<file path="config.mk">
export PLATFORM = asap7
export DESIGN_NAME = branch_predict_unit
export DESIGN_NICKNAME = d
export VERILOG_FILES = /design/src/rtl/branch_predict_unit.sv
export SDC_FILE = /design/constraint.sdc
export NUM_CORES = 1
export LEC_CHECK = 0
export ABC_AREA = 1
export CAP_MARGIN = 40
export CORE_MARGIN = 1
export CORE_UTILIZATION = 45
export CORNER = TC
export CTS_BUF_LIST = BUFx2_ASAP7_75t_R
export DETAILED_ROUTE_END_ITERATION = 6
export DONT_BUFFER_PORTS = 1
export PLACE_DENSITY_LB_ADDON = 0.3
export SYNTH_ARGS = -nofsm -noshare
export SYNTH_HDL_FRONTEND = slang
export SYNTH_SLANG_ARGS = --single-unit
</file>
<file path="constraint.sdc">
# times in ps, capacitances in fF
create_clock -name clk -period 330 [get_ports clk]
set_input_delay 33 -clock clk [delete_from_list [all_inputs] [get_ports clk]]
set_output_delay 33 -clock clk [all_outputs]
set_load 1 [all_outputs]
</file>
<file path="src/rtl/branch_predict_unit.sv">
// Execute-stage conditional branch resolver with a PC-indexed table of saturating
// counters that gives fetch a taken/not-taken prediction, plus saturating statistics.
module branch_predict_unit #(
    parameter int unsigned XLEN        = 32,
    parameter int unsigned BHT_ENTRIES = 64,
    parameter int unsigned CTR_BITS    = 2,
    parameter int unsigned STAT_W      = 32
) (
    input  logic              clk,
    input  logic              rst_n,
    input  logic [XLEN-1:0]   if_pc,
    output logic              if_pred_taken,
    input  logic              ex_valid,
    input  logic [XLEN-1:0]   ex_pc,
    input  logic [1:0]        ex_pcsrc_in,
    input  logic [2:0]        ex_funct3,
    input  logic              ex_br_eq,
    input  logic              ex_br_lt,
    input  logic              ex_br_ltu,
    input  logic              ex_pred_taken,
    output logic [1:0]        pcsrc,
    output logic              br_taken,
    output logic              mispredict,
    input  logic              stat_clr,
    output logic [STAT_W-1:0] stat_branches,
    output logic [STAT_W-1:0] stat_mispredicts
);

    localparam int unsigned IdxW = $clog2(BHT_ENTRIES);
    localparam logic [CTR_BITS-1:0] CtrMax  = {CTR_BITS{1'b1}};
    localparam logic [CTR_BITS-1:0] CtrInit = CTR_BITS'((1 << (CTR_BITS - 1)) - 1);

    logic [CTR_BITS-1:0] bht_q [BHT_ENTRIES];
    logic [IdxW-1:0]     if_idx;
    logic [IdxW-1:0]     ex_idx;
    logic [CTR_BITS-1:0] ctr_cur;
    logic [CTR_BITS-1:0] ctr_d;
    logic                cond;
    logic                f3_legal;
    logic                is_br;
    logic [STAT_W-1:0]   stat_branches_q;
    logic [STAT_W-1:0]   stat_mispredicts_q;

    // PC bits outside the index field are intentionally ignored (no tags).
    logic unused_pc_bits;
    assign unused_pc_bits = ^{if_pc[XLEN-1:IdxW+2], if_pc[1:0],
                              ex_pc[XLEN-1:IdxW+2], ex_pc[1:0]};

    assign if_idx = if_pc[IdxW+1:2];
    assign ex_idx = ex_pc[IdxW+1:2];

    always_comb begin
        cond     = 1'b0;
        f3_legal = 1'b1;
        unique case (ex_funct3)
            3'b000:  cond = ex_br_eq;
            3'b001:  cond = ~ex_br_eq;
            3'b100:  cond = ex_br_lt;
            3'b101:  cond = ~ex_br_lt;
            3'b110:  cond = ex_br_ltu;
            3'b111:  cond = ~ex_br_ltu;
            default: f3_legal = 1'b0;
        endcase
    end

    assign is_br = ex_valid & (ex_pcsrc_in == 2'b01) & f3_legal;

    always_comb begin
        pcsrc    = ex_pcsrc_in;
        br_taken = 1'b0;
        if (ex_valid && ex_pcsrc_in == 2'b01) begin
            pcsrc    = (is_br && cond) ? 2'b01 : 2'b00;
            br_taken = is_br & cond;
        end
    end

    assign mispredict = is_br & (cond != ex_pred_taken);

    assign ctr_cur = bht_q[ex_idx];

    always_comb begin
        ctr_d = ctr_cur;
        if (cond) begin
            if (ctr_cur != CtrMax) ctr_d = ctr_cur + CTR_BITS'(1);
        end else begin
            if (ctr_cur != '0) ctr_d = ctr_cur - CTR_BITS'(1);
        end
    end

    always_ff @(posedge clk or negedge rst_n) begin
        if (!rst_n) begin
            for (int i = 0; i < int'(BHT_ENTRIES); i++) begin
                bht_q[i] <= CtrInit;
            end
        end else if (is_br) begin
            bht_q[ex_idx] <= ctr_d;
        end
    end

    // Read straight from the table: a same-cycle update is not bypassed.
    assign if_pred_taken = bht_q[if_idx][CTR_BITS-1];

    always_ff @(posedge clk or negedge rst_n) begin
        if (!rst_n) begin
            stat_branches_q    <= '0;
            stat_mispredicts_q <= '0;
        end else if (stat_clr) begin
            stat_branches_q    <= '0;
            stat_mispredicts_q <= '0;
        end else begin
            if (is_br && stat_branches_q != '1) begin
                stat_branches_q <= stat_branches_q + STAT_W'(1);
            end
            if (mispredict && stat_mispredicts_q != '1) begin
                stat_mispredicts_q <= stat_mispredicts_q + STAT_W'(1);
            end
        end
    end

    assign stat_branches    = stat_branches_q;
    assign stat_mispredicts = stat_mispredicts_q;

endmodule

</file>
<file path="asap7_excerpts/config.mk">
# Some lines of asap7/config.mk
# The design's config.mk overrides what is set with ?=.
export DONT_USE_CELLS          = *x1p*_ASAP7* *xp*_ASAP7*
export DONT_USE_CELLS          += SDF* ICG*
export MIN_ROUTING_LAYER       ?= M2
export MIN_CLK_ROUTING_LAYER   ?= M4
export MAX_ROUTING_LAYER       ?= M7
</file>
<file path="asap7_excerpts/tech.lef">
# Some lines of asap7/lef/asap7_tech_1x_201209.lef
LAYER M1
  TYPE ROUTING ;
  DIRECTION VERTICAL ;
  PITCH 0.036 ;
  WIDTH 0.018 ;
END M1
LAYER M2
  TYPE ROUTING ;
  DIRECTION HORIZONTAL ;
  WIDTH 0.018 ;
  PITCH 0.045 0.036 ;
END M2
LAYER M3
  TYPE ROUTING ;
  DIRECTION VERTICAL ;
  PITCH 0.036 ;
  WIDTH 0.018 ;
END M3
LAYER M4
  TYPE ROUTING ;
  DIRECTION HORIZONTAL ;
  PITCH 0.048 ;
  WIDTH 0.024 ;
END M4
LAYER M5
  TYPE ROUTING ;
  DIRECTION VERTICAL ;
  PITCH 0.048 ;
  WIDTH 0.024 ;
END M5
LAYER M6
  TYPE ROUTING ;
  DIRECTION HORIZONTAL ;
  PITCH 0.064 ;
  WIDTH 0.032 ;
END M6
LAYER M7
  TYPE ROUTING ;
  DIRECTION VERTICAL ;
  PITCH 0.064 ;
  WIDTH 0.032 ;
  TYPE ROUTING ;
  DIRECTION VERTICAL ;
END M7
# Some lines of asap7/lef/asap7sc7p5t_28_R_1x_220121a.lef
SITE asap7sc7p5t
  CLASS CORE ;
  SIZE 0.054 BY 0.270 ;
END asap7sc7p5t
</file>
<file path="asap7_excerpts/setRC.tcl">
# Some lines of asap7/setRC.tcl
# kohm/um and fF/um, for estimates until the routed wires are extracted.
set_layer_rc -layer M2 -resistance 4.62311E-02 -capacitance 1.84542E-01
set_layer_rc -layer M3 -resistance 3.63251E-02 -capacitance 1.53955E-01
set_layer_rc -layer M4 -resistance 2.03083E-02 -capacitance 1.89434E-01
set_layer_rc -layer M5 -resistance 1.93005E-02 -capacitance 1.71593E-01
set_layer_rc -layer M6 -resistance 1.18619E-02 -capacitance 1.76146E-01
set_layer_rc -layer M7 -resistance 1.25311E-02 -capacitance 1.47030E-01
set_wire_rc -signal -resistance 3.23151E-02 -capacitance 1.73323E-01
set_wire_rc -clock -resistance 5.13971E-02 -capacitance 1.44549E-01
</file>
<file path="asap7_excerpts/cells.lib">
/* Parts of the Liberty data used for synthesis and timing (excerpt, values as in the source). It
   holds, for a selection of cell families, the type with the most instances after synthesis (run
   1). Some cells of the worst setup path after layout (run 1) are included. Some of that path's
   arcs have their delay table, in full. Of an arc's conditions, only those that set its delay on
   the path are kept. All files have the units and conditions of the first. Other cells, attributes
   and tables are omitted. */
/* asap7/lib/NLDM/asap7sc7p5t_AO_RVT_TT_nldm_211120.lib.gz */
library (asap7sc7p5t_AO_RVT_TT_nldm_211120) {
  delay_model : table_lookup;
  capacitive_load_unit (1,ff);
  leakage_power_unit : "1pW";
  time_unit : "1ps";
  voltage_unit : "1V";
  nom_temperature : 25;
  nom_voltage : 0.7;
  operating_conditions (PVT_0P7V_25C) {
    process : 1;
    temperature : 25;
    voltage : 0.7;
  }
  lu_table_template (delay_template_7x7_x1) {
    variable_1 : input_net_transition;
    variable_2 : total_output_net_capacitance;
  }
  cell (AO21x1_ASAP7_75t_R) {
    area : 0.08748;
    pin (Y) {
      direction : output;
      function : "(A1 * A2) + (B)";
      max_capacitance : 46.08;
      timing () {
        related_pin : "B";
        timing_sense : positive_unate;
        timing_type : combinational;
        when : "(!A1 * A2)";
        cell_rise (delay_template_7x7_x1) {
          index_1 ("5, 10, 20, 40, 80, 160, 320");
          index_2 ("0.72, 1.44, 2.88, 5.76, 11.52, 23.04, 46.08");
          values ( \
            "13.7514, 16.8361, 22.6744, 34.1131, 56.8478, 102.229, 192.947", \
            "15.5146, 18.6053, 24.4576, 35.9069, 58.6537, 104.035, 194.757", \
            "18.483, 21.5831, 27.4473, 38.9215, 61.6826, 107.088, 197.803", \
            "22.6296, 25.7789, 31.7062, 43.225, 65.9805, 111.4, 202.116", \
            "28.2606, 31.4882, 37.377, 48.9099, 71.7842, 117.224, 207.939", \
            "35.554, 38.9825, 44.9759, 56.4801, 79.2972, 124.937, 215.767", \
            "44.4972, 48.3504, 54.6345, 66.1689, 88.9844, 134.457, 225.524" \
          );
        }
      }
    }
    pin (A1) {
      direction : input;
      capacitance : 0.556025;
      rise_capacitance : 0.556025;
      fall_capacitance : 0.547479;
    }
    pin (A2) {
      direction : input;
      capacitance : 0.57002;
      rise_capacitance : 0.57002;
      fall_capacitance : 0.56961;
    }
    pin (B) {
      direction : input;
      capacitance : 0.570737;
      rise_capacitance : 0.56451;
      fall_capacitance : 0.570737;
    }
  }
}
/* asap7/lib/NLDM/asap7sc7p5t_INVBUF_RVT_TT_nldm_220122.lib.gz */
library (asap7sc7p5t_INVBUF_RVT_TT_nldm_211120) {
  cell (INVx1_ASAP7_75t_R) {
    area : 0.04374;
    leakage_power () {
      value : 51.1588;
    }
    pin (Y) {
      direction : output;
      function : "!A";
      max_capacitance : 46.08;
    }
    pin (A) {
      direction : input;
      capacitance : 0.619928;
      rise_capacitance : 0.619928;
      fall_capacitance : 0.619647;
    }
  }
}
/* asap7/lib/NLDM/asap7sc7p5t_OA_RVT_TT_nldm_211120.lib.gz */
library (asap7sc7p5t_OA_RVT_TT_nldm_211120) {
  lu_table_template (delay_template_7x7_x1) {
    variable_1 : input_net_transition;
    variable_2 : total_output_net_capacitance;
  }
  cell (OA21x2_ASAP7_75t_R) {
    area : 0.10206;
    pin (Y) {
      direction : output;
      function : "(A1 * B) + (A2 * B)";
      max_capacitance : 92.16;
      timing () {
        related_pin : "B";
        timing_sense : positive_unate;
        timing_type : combinational;
        when : "(A1 * !A2)";
        cell_rise (delay_template_7x7_x1) {
          index_1 ("5, 10, 20, 40, 80, 160, 320");
          index_2 ("1.44, 2.88, 5.76, 11.52, 23.04, 46.08, 92.16");
          values ( \
            "21.7928, 25.4705, 31.8497, 43.6419, 66.6094, 112.272, 203.448", \
            "22.9436, 26.6196, 33.0126, 44.8115, 67.7867, 113.45, 204.626", \
            "25.2324, 28.9025, 35.2839, 47.0827, 70.0692, 115.737, 206.917", \
            "29.2952, 33.0099, 39.4472, 51.2875, 74.2873, 119.955, 211.137", \
            "35.3927, 39.2085, 45.718, 57.6294, 80.7269, 126.425, 217.599", \
            "43.9124, 47.909, 54.5765, 66.5786, 89.7647, 135.739, 226.766", \
            "55.1543, 59.5648, 66.5564, 78.8002, 101.9, 147.681, 239.123" \
          );
        }
      }
    }
    pin (A1) {
      direction : input;
      capacitance : 0.554684;
      rise_capacitance : 0.547145;
      fall_capacitance : 0.554684;
    }
    pin (A2) {
      direction : input;
      capacitance : 0.584891;
      rise_capacitance : 0.583924;
      fall_capacitance : 0.584891;
    }
    pin (B) {
      direction : input;
      capacitance : 0.572654;
      rise_capacitance : 0.572654;
      fall_capacitance : 0.565111;
    }
  }
}
/* asap7/lib/NLDM/asap7sc7p5t_SIMPLE_RVT_TT_nldm_211120.lib.gz */
library (asap7sc7p5t_SIMPLE_RVT_TT_nldm_211120) {
  cell (NAND2x1_ASAP7_75t_R) {
    area : 0.08748;
    leakage_power () {
      value : 91.2355;
    }
    pin (Y) {
      direction : output;
      function : "(!A) + (!B)";
      max_capacitance : 46.08;
    }
    pin (A) {
      direction : input;
      capacitance : 0.990183;
      rise_capacitance : 0.990183;
      fall_capacitance : 0.953971;
    }
    pin (B) {
      direction : input;
      capacitance : 0.990331;
      rise_capacitance : 0.988843;
      fall_capacitance : 0.990331;
    }
  }
  cell (NOR2x1_ASAP7_75t_R) {
    area : 0.08748;
    leakage_power () {
      value : 82.0628;
    }
    pin (Y) {
      direction : output;
      function : "(!A * !B)";
      max_capacitance : 46.08;
    }
    pin (A) {
      direction : input;
      capacitance : 1.00136;
      rise_capacitance : 0.963743;
      fall_capacitance : 1.00136;
    }
    pin (B) {
      direction : input;
      capacitance : 1.01718;
      rise_capacitance : 1.01718;
      fall_capacitance : 1.01471;
    }
  }
}
</file>
---- Word level (Yosys, flattened, before mapping) ----
Cells that the tools add are included.
word-level totals
  flip-flop bits (word level) ............. 192
  input bits .............................. 77
  output and inout port bits .............. 69
  word-level logic and storage cells ...... 123
operators by class
  add/subtract/negate cells ............... 4
  order comparisons ....................... 3
  eq/ne operators ......................... 10
  muxes and demuxes ....................... 21
  bitwise gates (word level) .............. 9
  reductions and logical operators ........ 10
operators with widths
  operator                                                  number
  bitwise mux 128 bit                                       1
  two-way mux 32 bit                                        4
  adder 32 x 1 -> 32 bit, second input constant             2
  inequality test 32 bit, second input constant             2
  binary-select mux 2 bit (select 6 bit)                    2
  two-way mux 2 bit                                         9
  greater-or-equal comparator 7 bit, second input constant  2
  NOT 6 -> 7 bit                                            2
  demux 2 bit (select 6 bit)                                1
  equality test 3 bit, second input constant                4
  < comparator 7 x 1 -> 1 bit, second input constant        1
  case mux 1 bit (6 select lines)                           1
  nonzero test 2 bit                                        3
  OR reduction 6 bit                                        1
  logical AND 1 bit                                         5
  bitwise AND 1 bit                                         4
  equality test 3 x 1 -> 1 bit, second input constant       1
  logical NOT 3 bit                                         1
  two-way mux 1 bit                                         3
  NOT 1 bit                                                 3
  adder 2 x 1 -> 2 bit, second input constant               1
  equality test 2 x 1 -> 1 bit, second input constant       1
  inequality test 2 bit, second input constant              1
  subtractor 2 x 1 -> 2 bit, second input constant          1
  inequality test 1 bit                                     1

---- Depth between registers and ports, before layout ----
Gate-level depths: netlist (run 1).
  word-level depth ........................ 8
  gate-level depth with buffers ........... 15
  depth with buffers taken out ............ 12

---- Worst setup path before layout (run 1) ----
OpenSTA, ideal clock, no wires.
  path kind ............................... register to register
  start point ............................. reg stat_branches_q[0], in the netlist stat_branches[0]
  end point ............................... reg stat_branches_q[31], in the netlist stat_branches[31]
  library setup time ...................... 23.7 ps
  arrival time ............................ 320.8 ps
  data required time ...................... 306.3 ps
  setup slack ............................. -14.5 ps
  stages on the path, launching flop included .. 10
  buffers on the path ..................... 2
  period minus slack after synthesis ...... 344.5 ps
  cells stage by stage .................... DFFASRHQNx1 > NOR2x2 > AND3x4 > AND3x2 > AND2x2 > AOI21x1 > NOR2x2 > BUFx6f > BUFx12f > OAI21x1
between the ends
  longest elaborated chain between the ends .. 3
  elaborated cells between the ends (all ways) .. 6
  classes of those cells .................. 1 x add/sub; 1 x eq/ne; 2 x mux; 2 x reduce/logical
RTL lines
  element                                                           RTL line  RTL
  start: declaration                                                41        logic [STAT_W-1:0] stat_branches_q;
  start signal: assignment                                          112       stat_branches_q <= stat_branches_q + STAT_W'(1);
  adder 32 x 1 -> 32 bit or inequality test 32 bit (tied branches)  112, 111
  two-way mux 32 bit or logical AND 1 bit (tied branches)           111       if (is_br && stat_branches_q != '1) begin
  two-way mux 32 bit or nonzero test 2 bit (tied branches)          -
Several ways; a longest one is shown, not always the timed one. The select of a mux whose other input is x is not followed.
A chain may end at the register's enable or synchronous reset.

---- Worst setup path after layout (run 1) ----
  start point ............................. reg bht_q[121] (netlist name)
  end point ............................... out if_pred_taken
between the ends
  longest elaborated chain between the ends .. 3
RTL lines
  element                                                RTL line  RTL
  start: declaration                                     33        logic [CTR_BITS-1:0] bht_q [BHT_ENTRIES];
  start signal: indexed assignment                       93        bht_q[i] <= CtrInit;
  start signal: indexed assignment                       96        bht_q[ex_idx] <= ctr_d;
  binary-select mux 2 bit (select 6 bit)                 101       assign if_pred_taken = bht_q[if_idx][CTR_BITS-1];
  two-way mux 2 bit (not written as such) (2 in series)  101
  end: declaration                                       12        output logic if_pred_taken,
No other way between the ends. The select of a mux whose other input is x is not followed.

---- The excerpt's cells in the synthesized netlist (run 1) ----
instances and area
  cell                           number  total area (sq um)
  NOR2x1                         256     22.395
  INVx1                          240     10.498
  NAND2x1                        226     19.770
  AO21x1                         49      4.287
  OA21x2                         31      3.164
  types not in the excerpt (28)  868     150.538
  total                          1670    210.652

---- Worst setup path after layout (run 1), arc by arc ----
Extracted parasitics: loads include the wires, and delays are computed at the effective capacitance, not at the whole load.
launch
  path kind ............................... register to output
  clock arrival at the launching flip-flop .. 103.5 ps
arcs
  cell         timing arc  transitions  wire delay to the input (ps)  input transition (ps)  fanout  load (fF)  arc delay (ps)
  DFFASRHQNx1  CLK->QN     rise->fall   0.0                           51.3                   2       2.17       75.7
  INVx1        A->Y        fall->rise   0.3                           33.9                   2       1.68       20.2
  OA21x2       A1->Y       rise->rise   0.1                           23.6                   1       0.69       24.9
  OA21x2       B->Y        rise->rise   0.1                           11.4                   1       0.62       21.2
  AO21x1       B->Y        rise->rise   0.0                           9.2                    1       1.94       20.2
  OAI21x1      A2->Y       rise->fall   0.4                           23.8                   1       1.12       13.0
  AOI21x1      A2->Y       fall->rise   0.1                           14.3                   1       1.54       16.0
  NOR2x1       B->Y        rise->fall   0.2                           20.8                   1       1.23       14.1
  OAI21x1      A2->Y       fall->rise   0.2                           15.5                   1       1.69       16.9
at the end point
  arrival time ............................ 327.2 ps
  data required time ...................... 297.0 ps
  setup slack ............................. -30.2 ps

==> metrics.yaml, run 1 <==
run_status:
  status: "finished with violations"
  violations: "negative setup slack"
finish:
  fin_nets: 2062
  postLayoutCoreUtil_pct: 51.96
  area_delta_synth_final_pct: 13.64
  layout-drive-gt1-share_pct: 18.62
  ff_latch_area_um2: 72.78
  final_cells: 2156
  design_area_um2: 239.4
  diodes: 0
  multiInputGateArea_um2: 118.6
  fillers: 2392
timing:
  clock_skew_ps: 9.834
  fin_ws_ps: -30.23
  fmax_ghz: 2.776
  rsz0062_at_grt: "yes"
  worst_pin_slew_ps: 169.0
  slew_violations: 0
  slew_headroom_pct: 47.18
  setup_violations: 141
  finalHoldViolCount: 0
  period_minus_slack_ps: 360.2
  period_share_pct: 109.2
logic_synthesis:
  yosys_warnings: 1
  synth_top_cells_by_count: "256 x NOR2x1, 240 x INVx1, 226 x NAND2x1"
  yosysMostFrequentCell: "NOR2x1"
  syn_inst: 1670
  ys.flop_type: "DFFASRHQNx1"
  ys_ff_latch: 192
  ys_seq_area_share_pct: 34.55
  yosysTopAreaCellShare_pct: 34.55
  postSynth.asyncResetShare_pct: 100.0
  avgSynthCellArea_um2: 0.1261
  synth_area_leaders: "DFFASRHQNx1 35%, NOR2x1 11%, AOI21x1 9.5%, NAND2x1 9.4%, OAI21x1 6.8%"
  synth_area_um2: 210.7
  ys_types: 33
  synth_area_leader_cell: "DFFASRHQNx1"
floorplan:
  die_area_um2: 558.6
  rows: 79
  die_w_um: 23.64
  initial_core_util_pct: 45.72
  core-area_um2: 460.7
  ios: 146
  die_h_um: 23.64
worst_setup_path:
  required_ps: 297
  crit_fanout: 2
  reg2reg_from: "bht_q[57]"
  crit_type: "reg2out"
  cp-end-kind: "output port"
  cp.arrival_ps: 327
  rrSetupSlack_ps: -25
  worstSetupStartpointType: "flop"
  reg2reg_to: "bht_q[4]"
  reg2regPathDepth: 13
detailed_routing:
  ant_nets: 0
  drtPass1Iterations: 4
  drt_iter0_markers: 262
  drc: 0
  routed_via_density: 7.058
  vias: 15220
  wl_per_cell_um: 2.251
  drt-total-wl_mm: 4.854
placement:
  dp_cells: 2034
  gpl.final_weighted_congestion: 0.5705
  portBuffers: 0
  dpl_cell_area_um2: 225.0
  dp.final_hpwl_mm: 3.150
grt:
  grt_pass1_vias: 13810
  overflow: 0
  grt_pass1_wl_mm: 7.261
  grt_use_m4_pct: 3.688
  grt.total_usage_pct: 10.31
  grt-busiest-layer: "M2"
  grt.m2_usage_pct: 23.39
  grt_max_degree: 166
  m3_usage_pct: 21.29
clocking:
  clk_pin_slew_ps: 52
  clock_path_buffers: 2
  cts_made_buffers: 17
  clk_latency_ps: 105
  cts_tree: "done"
  cts_sinks: 192
  htreeDepth: 4
  cts-root-buf: "BUFx2"
worst_hold_path:
  min_path_cells: 6
  hold_path_end: "stat_branches[15]"
  hold_path_class: "in2reg"
  min_from: "ex_pcsrc_in[0]"
job:
  max_cap_violations: 0
pwr:
  p_leak_nw: 186.6
  peakVddDrop_uv: 2896
  p_per_area_mw_per_mm2: 4943
  power.total_mw: 1.183
metrics by stage:
step / setup TNS (ps) / hold WS [ps] / setup WS, ps
4_1_cts: -197.1 / 0.09388 / -37.23
3_5_place_dp: -2511 / 21.59 / -26.21
2_1_floorplan: -345.5 / 6.332 / -13.20
6_report: -1928 / 14.08 / -30.23
5_1_grt: -3538 / 0.6977 / -52.29
3_3_place_gp: -1867 / 23.12 / -21.12
report_power, final:
part | total [mW] | internal [mW] | switching (mW)
Clock | 0.335 | 0.0746 | 0.260
Combinational | 0.379 | 0.150 | 0.230
Sequential | 0.469 | 0.446 | 0.0232
Total | 1.18 | 0.670 | 0.513
cell families (layout without fill, tap and decap cells):
group | Yosys count | after routing | share of synthesized area [%]
XOR/XNOR | 15 | 15 | 1.142
flip-flops | 192 | 192 | 34.55
buffers and inverters | 336 | 471 | 10.40
AO/OA/AOI/OAI | 386 | 388 | 20.65
AND/OR/NAND/NOR | 740 | 740 | 33.24
other | 1 | 192 | 0.02076
timing repair:
item,in CTS,in global routing
setup buffers,8,38
hold endpoints to repair,317,46
hold buffers,21,5
gates cloned,3,17
pin swaps,6,20
setup endpoints to repair,14,148
per-layer routing:
| layer | routed length, um | part of all wire [%] |
|---|---|---|
| M2 | 1712 | 35 |
| M6 | 0 | 0 |
| M5 | 81 | 1.7 |
| M3 | 2431 | 50 |
| M4 | 629 | 13 |
| M7 | 0 | 0 |
sequential cells by signal, summed over array words and instances, names as in the netlist:
name and flops:
bht_q 128, stat_branches 32, stat_mispredicts 32
worst max-delay path: stages (launching register included):
cell and delay [ps]:
DFFASRHQNx1 76, INVx1 20, OA21x2 25, OA21x2 21
AO21x1 20, OAI21x1 13, AOI21x1 16, NOR2x1 14
OAI21x1 17
cell usage in the layout (no fill, tap or decap), types with 2 or more instances in the layout:
cell type	n
NOR2x1	255
INVx1	239
DFFASRHQNx1	192
TIEHIx1	192
NAND2x1	190
AOI21x1	173
OAI21x1	123
BUFx3	109
AND3x1	103
NAND3x1	53
AO21x1	49
BUFx2	43
NAND2x2	37
AND2x2	34
OA21x2	31
BUFx6f	28
OR3x1	24
INVx2	19
XOR2x2	15
BUFx12f	15
OR4x1	13
OAI22x1	10
NOR2x2	10
AND4x1	9
INVx3	5
AND2x4	4
OR2x2	4
AND3x4	3
INVx4	3
INVx6	2
BUFx24	2
BUFx10	2
worst max-delay path by stage:
| stage | from | end | slack, ps |
|---|---|---|---|
| 4_1_cts | bht_q[113] | if_pred_taken | -37 |
| 3_3_place_gp | ex_pc[2] | bht_q[88] | -21 |
| 2_1_floorplan | stat_branches[0] | stat_branches[31] | -13 |
| 6_report | bht_q[121] | if_pred_taken | -30 |
| 5_1_grt | bht_q[113] | if_pred_taken | -52 |
| 3_5_place_dp | ex_pc[2] | bht_q[112] | -26 |
area by class of cell:
cell class | instances | area share, %
sequential | 192 | 30.40
tie | 192 | 3.508
timing repair buffer | 184 | 8.849
clock buffer | 18 | 0.5481
tap | 158 | 1.925
inverter | 255 | 4.763
clock inverter | 14 | 0.4690
multi-input combinational | 1143 | 49.53
Power figures use the tool's default switching activity.
==> inputs of run 2 (changes only) <==
--- a/config.mk
+++ b/config.mk
@@ -8,12 +8,13 @@
 export ABC_AREA = 1
 export CAP_MARGIN = 40
 export CORE_MARGIN = 1
-export CORE_UTILIZATION = 45
+export CORE_UTILIZATION = 59
 export CORNER = TC
 export CTS_BUF_LIST = BUFx2_ASAP7_75t_R
 export DETAILED_ROUTE_END_ITERATION = 6
 export DONT_BUFFER_PORTS = 1
 export PLACE_DENSITY_LB_ADDON = 0.3
+export RECOVER_POWER = 25
 export SYNTH_ARGS = -nofsm -noshare
 export SYNTH_HDL_FRONTEND = slang
 export SYNTH_SLANG_ARGS = --single-unit
==> run 2 against run 1 <==
The run still ends with negative setup slack unresolved. Global-route usage rose by 2.3 points. Setup slack better by 2.8 ps. Core utilization rose by 17 points. Register-to-register slack better by 14 ps. First-iteration DRC count increased by 11%. Cell count decreased by 0.46%. Maximum frequency grew 0.79%.
==> metrics.yaml, run 2 (synthesis results as in run 1) <==
placement:
  dp.final_hpwl_mm: 3.119  # -0.96%
  portBuffers: 0  # unchanged
  gpl.final_weighted_congestion: 0.5880  # +3.1%
finish:
  top_register: "bht_q"
  layout-drive-gt1-share_pct: 18.92  # +0.31 points
  fillers: 1751  # -27%
  fin_nets: 2072  # +0.48%
  final_cell_mix: "255 x NOR2x1, 239 x INVx1, 195 x NAND2x1"
  postLayoutCoreUtil_pct: 69.08  # +17 points
  diodes: 0  # unchanged
  area_delta_synth_final_pct: 15.14
  final_common_cell: "NOR2x1"
  largest_reg_flops: 128  # unchanged
job:
  max_cap_violations: 0  # unchanged
worst_setup_path:
  slowest_delay_ps: 76  # about the same
  crit_family: "compound AO/OA/AOI/OAI gates"
  worstSetupStartpointType: "flop"
  required_ps: 297  # about the same
  cp_cell_sequence: "INVx1 > OA21x2 > OA21x2 > AO21x1 > OAI21x1 > AOI21x1 > NOR2x1 > OAI21x1"
  worst-path-buf-inv: 1  # unchanged
  cp.arrival_ps: 324  # -3 ps
  critical_path.slowest_cell: "DFFASRHQNx1"
  cp-end-kind: "output port"
  crit_fanout: 2  # unchanged
  crit_type: "reg2out"
timing:
  fin_ws_ps: -27.42  # +2.811 ps
  fmax_ghz: 2.798  # +0.79%
  setup_violations: 41  # -71%
  period_minus_slack_ps: 357.4  # -2.811 ps
  slew_violations: 0  # unchanged
  hold_slack_ps: 7.190  # -6.889 ps
  clock_skew_ps: 13.63  # +3.799 ps
  worst_pin_slew_ps: 226.8  # +57.78 ps
  rsz0062_at_grt: "yes"
  slew_headroom_pct: 29.13  # -18 points
  period_share_pct: 108.3  # -0.85 points
  finalHoldViolCount: 0  # unchanged
clocking:
  cts_made_buffers: 17  # unchanged
  cts_tree: "done"
  htreeDepth: 4  # unchanged
  clk_pin_slew_ps: 65  # +12 ps
  clock_path_buffers: 2  # unchanged
  cts-root-buf: "BUFx2"
  cts_sinks: 192  # unchanged
  clk_latency_ps: 102  # -3 ps
detailed_routing:
  route.m4.wl_um: 656  # +4.3%
  ant_nets: 0  # unchanged
  vias: 15390  # +1.1%
  routed_via_density: 7.170  # +1.6%
  drc: 0  # unchanged
  wl_m3_mm: 2.492  # +2.5%
  m2_length_mm: 1.484  # -13%
  drt-total-wl_mm: 4.734  # -2.5%
  drtPass1Iterations: 4  # unchanged
  wl_per_cell_um: 2.206  # -2.0%
  drt_iter0_markers: 291  # +11%
floorplan:
  rows: 69  # -13%
  die_h_um: 20.90  # -12%
  die_area_um2: 436.6  # -22%
  core-area_um2: 351.1  # -24%
  ios: 146  # unchanged
  initial_core_util_pct: 60.00  # +14 points
  die_w_um: 20.90  # -12%
run_status:
  violations: "negative setup slack"
  status: "finished with violations"
pwr:
  clkPwrFrac_pct: 32.1  # +3.8 points
  seq_power_share_pct: 37.9  # -1.7 points
  peakVddDrop_uv: 3582  # +24%
  switching_share_pct: 44.52  # +1.1 points
  p_switching_mw: 0.5509  # +7.4%
  p_per_area_mw_per_mm2: 5102  # +3.2%
  p_leak_nw: 191.4  # +2.6%
  internal_power_mw: 0.6864  # +2.5%
  power_frac_comb_pct: 30.0  # -2.1 points
grt:
  grt_pass1_vias: 14080  # +2.0%
  overflow: 0  # unchanged
  grt_max_degree: 172  # +3.6%
  grt.total_usage_pct: 12.65  # +2.3 points
  grt_pass1_wl_mm: 7.090  # -2.4%
worst_hold_path:
  hold_path_class: "in2reg"
run 2: cell types whose count changed in the layout (fill, tap and decap cells not counted), moves of 3 or more:
cell / before / now
BUFx3: 109 / 119
BUFx2: 43 / 37
BUFx6f: 28 / 34
NAND2x1: 190 / 195
NAND2x2: 37 / 32
CKINVDCx5p33: 0 / 4
INVx3: 5 / 1
INVx2: 19 / 16
INVx4: 3 / 0
run 2: worst paths after layout:
path | startpoint | end | slack (ps) | depth (start not counted)
max in group asynchronous | rst_n | bht_q[80] | 56 | 8
worst min-delay path | stat_clr | stat_branches[2] | 7 | 4
min in group asynchronous | rst_n | bht_q[39] | 52 | 6
worst max register to register | bht_q[47] | bht_q[30] | -11 | 12
worst min register to register | stat_branches[19] | stat_branches[19] | 63 | 1
worst max-delay path | bht_q[97] | if_pred_taken | -27 | 8
run 2: layer usage:
layer | GRT usage [%] | share of wire (%)
M7 | 0.1039 | 0.084
M6 | 0 | 0
M5 | 1.999 | 2.0
M4 | 4.446 | 14
M3 | 27.44 | 53
M2 | 27.48 | 31
run 2: metrics by stage:
step	setup TNS [ps]	setup slack (ps)	total power [mW]	std cells	cell area (um^2)
after global routing	-745.3	-46.27	1.274	2146	242.6
final	-267.8	-27.42	1.237	2146	242.6
after floorplan	-345.5	-13.20	0.7855	1861	220.9
after global placement	-1470	-17.86	0.7738	2036	226.1
after CTS	-187.2	-29.09	1.182	2091	233.4
after detailed placement	-1665	-19.38	0.7776	2036	226.1
run 2: what timing repair did:
| item | CTS | global route |
|---|---|---|
| pin swaps | 5 | 27 |
| hold endpoints to repair | 283 | 39 |
| setup buffers | 6 | 31 |
| endpoints found under the setup margin | 4 | 167 |
| cloned | 2 | 18 |
| hold buffers | 15 | 5 |
run 2: cell type report:
cell class,count,area (um^2),area share [%]
tie,192,8.398,3.462
sequential,192,72.78,30.01
inverter,255,11.40,4.701
timing repair buffer,196,22.63,9.329
multi-input combinational,1141,118.2,48.74
clock inverter,15,3.849,1.587
tap,138,4.024,1.659
clock buffer,17,1.239,0.5109
run 2: power by group through the flow:
stage | Sequential, mW | Clock [mW] | Combinational, mW
after floorplan | 0.484 | 0 | 0.302
after detailed placement | 0.485 | 0 | 0.293
after global routing | 0.471 | 0.416 | 0.387
final | 0.469 | 0.397 | 0.371
after global placement | 0.485 | 0 | 0.289
after CTS | 0.469 | 0.395 | 0.318
run 2: worst reg2reg max path, stage by stage (launching register included):
cell         delay (ps)
DFFASRHQNx1          82
NAND2x1              26
NAND3x1              13
NAND2x1              17
OAI21x1              13
NAND2x1              25
NOR2x2               21
AOI21x1              21
AOI21x1              21
BUFx6f               27
BUFx6f               22
BUFx12f              17
AOI21x1              15
==> inputs of run 3 (changes only) <==
--- a/config.mk
+++ b/config.mk
@@ -5,7 +5,7 @@
 export SDC_FILE = /design/constraint.sdc
 export NUM_CORES = 1
 export LEC_CHECK = 0
-export ABC_AREA = 1
+export ABC_AREA = 0
 export CAP_MARGIN = 40
 export CORE_MARGIN = 1
 export CORE_UTILIZATION = 59
==> run 3 against run 2 <==
Count of clock-buffer cells in the layout up 2. Critical endpoint unchanged. Die area decreased by 20%. The run ends with max-slew violations, negative setup slack unresolved. Non-clock buffer count is 63 higher. Synthesized area shrank 22%.
==> metrics.yaml, run 3 <==
finish:
  final_common_cell: "BUFx3"
  design_area_um2: 200.5  # -17%
  layout-drive-gt1-share_pct: 36.21  # +17 points
  final_cell_mix: "205 x BUFx3, 192 x DFFASRHQNx1, 192 x TIEHIx1"
  area_delta_synth_final_pct: 21.38
  top_register: "bht_q"
  largest_reg_flops: 128  # unchanged
  fin_nets: 1677  # -19%
  fillers: 1333  # -24%
  diodes: 0  # unchanged
floorplan:
  initial_core_util_pct: 60.11  # +0.12 points
  die_area_um2: 350.9  # -20%
  ios: 146  # unchanged
  rows: 61  # -12%
  die_w_um: 18.73  # -10%
  die_h_um: 18.73  # -10%
  core-area_um2: 274.8  # -22%
worst_setup_path:
  reg2reg_from: "stat_mispredicts[4]"
  rrSetupSlack_ps: -67  # -56 ps
  reg2regPathDepth: 10  # -2
  startpoint: "bht_q[107]"
  slowest_delay_ps: 74  # -2 ps
  critical_path.slowest_cell: "DFFASRHQNx1"
  cp.arrival_ps: 383  # +58 ps
  cp-endpoint: "if_pred_taken"
  cp_cell_sequence: "BUFx3 > NAND2x1 > OA211x2 > AO21x1 > OA211x2 > OR3x1 > OA211x2 > AO21x1"
  cp-end-kind: "output port"
  crit_fanout: 2  # unchanged
  crit_top_cell: "OA211x2"
  required_ps: 297  # about the same
  worstSetupStartpointType: "flop"
  reg2reg_to: "stat_mispredicts[14]"
  crit_type: "reg2out"
worst_hold_path:
  hold_path_class: "in2reg"
  min_path_cells: 4  # unchanged
timing:
  rsz0062_at_grt: "yes"
  finalHoldViolCount: 0  # unchanged
  slew_headroom_pct: -2.870  # -32 points
  setup_tns_ps: -6439  # -6171 ps
  setup_violations: 210  # +410%
  period_share_pct: 126.0  # +18 points
  slew_violations: 29  # +29
  clock_skew_ps: 10.96  # -2.674 ps
  period_minus_slack_ps: 415.8  # +58.41 ps
  fmax_ghz: 2.405  # -14%
  worst_pin_slew_ps: 329.2  # +102.4 ps
  hold_slack_ps: 9.683  # +2.493 ps
  fin_ws_ps: -85.83  # -58.41 ps
run_status:
  violations: "max-slew violations, negative setup slack"
  status: "finished with violations"
grt:
  grt_pass1_vias: 11840  # -16%
  grt_max_degree: 189  # +9.9%
  grt.total_usage_pct: 14.20  # +1.5 points
  overflow: 0  # unchanged
  grt_pass1_wl_mm: 6.285  # -11%
clocking:
  htreeDepth: 4  # unchanged
  cts_sinks: 192  # unchanged
  clk_pin_slew_ps: 54  # -11 ps
  cts_made_buffers: 17  # unchanged
  clock_path_buffers: 2  # unchanged
  cts_tree: "done"
  cts-root-buf: "BUFx2"
  clk_latency_ps: 96  # -6 ps
logic_synthesis:
  ys_seq_area_share_pct: 44.06  # +9.5 points
  postSynth.asyncResetShare_pct: 100.0  # unchanged
  yosys_warnings: 1  # unchanged
  avgSynthCellArea_um2: 0.1376  # +9.1%
  syn_inst: 1201  # -28%
  synth_area_um2: 165.2  # -22%
  ys_types: 37  # +12%
  ys.flop_type: "DFFASRHQNx1"
  yosysTopAreaCellShare_pct: 44.06  # +9.5 points
  ys_ff_latch: 192  # unchanged
  synth_area_leaders: "DFFASRHQNx1 44%, NAND2x1 10%, OA21x2 8.4%, OR3x1 4.5%, INVx1 3.5%"
  synth_top_cells_by_count: "192 x DFFASRHQNx1, 192 x NAND2x1, 136 x OA21x2"
  synth_area_leader_cell: "DFFASRHQNx1"
placement:
  gpl.final_weighted_congestion: 0.5958  # +1.3%
  portBuffers: 0  # unchanged
  dp.final_hpwl_mm: 2.716  # -13%
  preCtsSetupSlack_ps: -64.71  # -45.33 ps
  dpl_cell_area_um2: 189.7  # -16%
detailed_routing:
  ant_nets: 0  # unchanged
  wl_per_cell_um: 2.358  # +6.9%
  drt_iter0_markers: 379  # +30%
  vias: 13330  # -13%
  drt-total-wl_mm: 4.091  # -14%
  drc: 0  # unchanged
  drtPass1Iterations: 4  # unchanged
  routed_via_density: 7.682  # +7.1%
job:
  max_cap_violations: 0  # unchanged
pwr:
  p_switching_mw: 0.4513  # -18%
  internal_power_mw: 0.7773  # +13%
  p_leak_nw: 176.7  # -7.7%
  seq_power_share_pct: 45.3  # +7.4 points
  p_per_area_mw_per_mm2: 6127  # +20%
  clkPwrFrac_pct: 28.1  # -4.0 points
  power_frac_comb_pct: 26.6  # -3.4 points
  switching_share_pct: 36.73  # -7.8 points
  peakVddDrop_uv: 5444  # +52%
run 3: worst min-delay path by stage:
stage | from | to | slack (ps)
3_5_place_dp | rst_n | stat_mispredicts[13] | 17
2_1_floorplan | rst_n | bht_q[0] | 6
3_3_place_gp | rst_n | bht_q[15] | 23
5_1_grt | ex_pc[7] | bht_q[115] | 0.2
6_report | ex_pc[6] | bht_q[117] | 10
4_1_cts | ex_funct3[2] | stat_mispredicts[31] | 1
run 3: cell families (layout without fill, tap and decap cells):
group           Yosys count  count (layout)  share of synthesized area [%]
other cells               1             192                        0.02648
simple gates            468             469                          25.80
flops                   192             192                          44.06
fa+ha+maj                 2               4                         0.1589
xor+xnor                 25              25                          2.427
buf+inv                 205             423                          6.822
compound gates          308             308                          20.71
run 3: cell type report:
class | count | area [um^2] | share of cell area, %
clock buffer | 19 | 1.385 | 0.6907
tie | 192 | 8.398 | 4.188
tap | 122 | 3.558 | 1.774
multi-input combinational | 806 | 81.87 | 40.82
clock inverter | 13 | 2.129 | 1.062
timing repair buffer | 259 | 24.54 | 12.24
sequential | 192 | 72.78 | 36.29
inverter | 132 | 5.876 | 2.930
run 3: power by group through the flow:
stage	Combinational [mW]	Sequential, mW	Clock (mW)
6_report	0.327	0.557	0.345
5_1_grt	0.339	0.558	0.362
4_1_cts	0.325	0.556	0.343
3_5_place_dp	0.255	0.576	0
3_3_place_gp	0.253	0.576	0
2_1_floorplan	0.229	0.577	0
run 3: per-stage QoR:
step           total power, mW  cells  utilization, %
4_1_cts                  1.224   1724           72.58
2_1_floorplan           0.8057   1392               -
5_1_grt                  1.259   1735           72.97
3_3_place_gp            0.8284   1635           69.03
3_5_place_dp            0.8309   1635           69.03
6_report                 1.229   1735           72.97
run 3: layer usage:
metal  global-route usage (%)  up-vias  share of wire, %  wire length [um]
M1                          -     4711                 -                 -
M2                      32.78     7215                30              1227
M3                      29.69     1306                51              2097
M4                      4.763       89                17               684
M5                      2.395        7               1.9                76
M6                          0        0              0.15                 6
M7                          0        -                 0                 0
run 3: timing repair:
| action | CTS | global route |
|---|---|---|
| setup buffers | 27 | 11 |
| gates cloned | 13 | 1 |
| hold buffers | 17 | 5 |
| pin swaps | 60 | 40 |
| endpoints found under the setup margin | 185 | 185 |
| endpoints found under the hold margin | 257 | 58 |
run 3: critical path: cells and delay by family, from the launching register on:
family,cells,cell delay [ps]
DFF,1,74
and+or+nand+nor,2,36
AOI/OAI and AO/OA,5,152
buffers and inverters,1,25
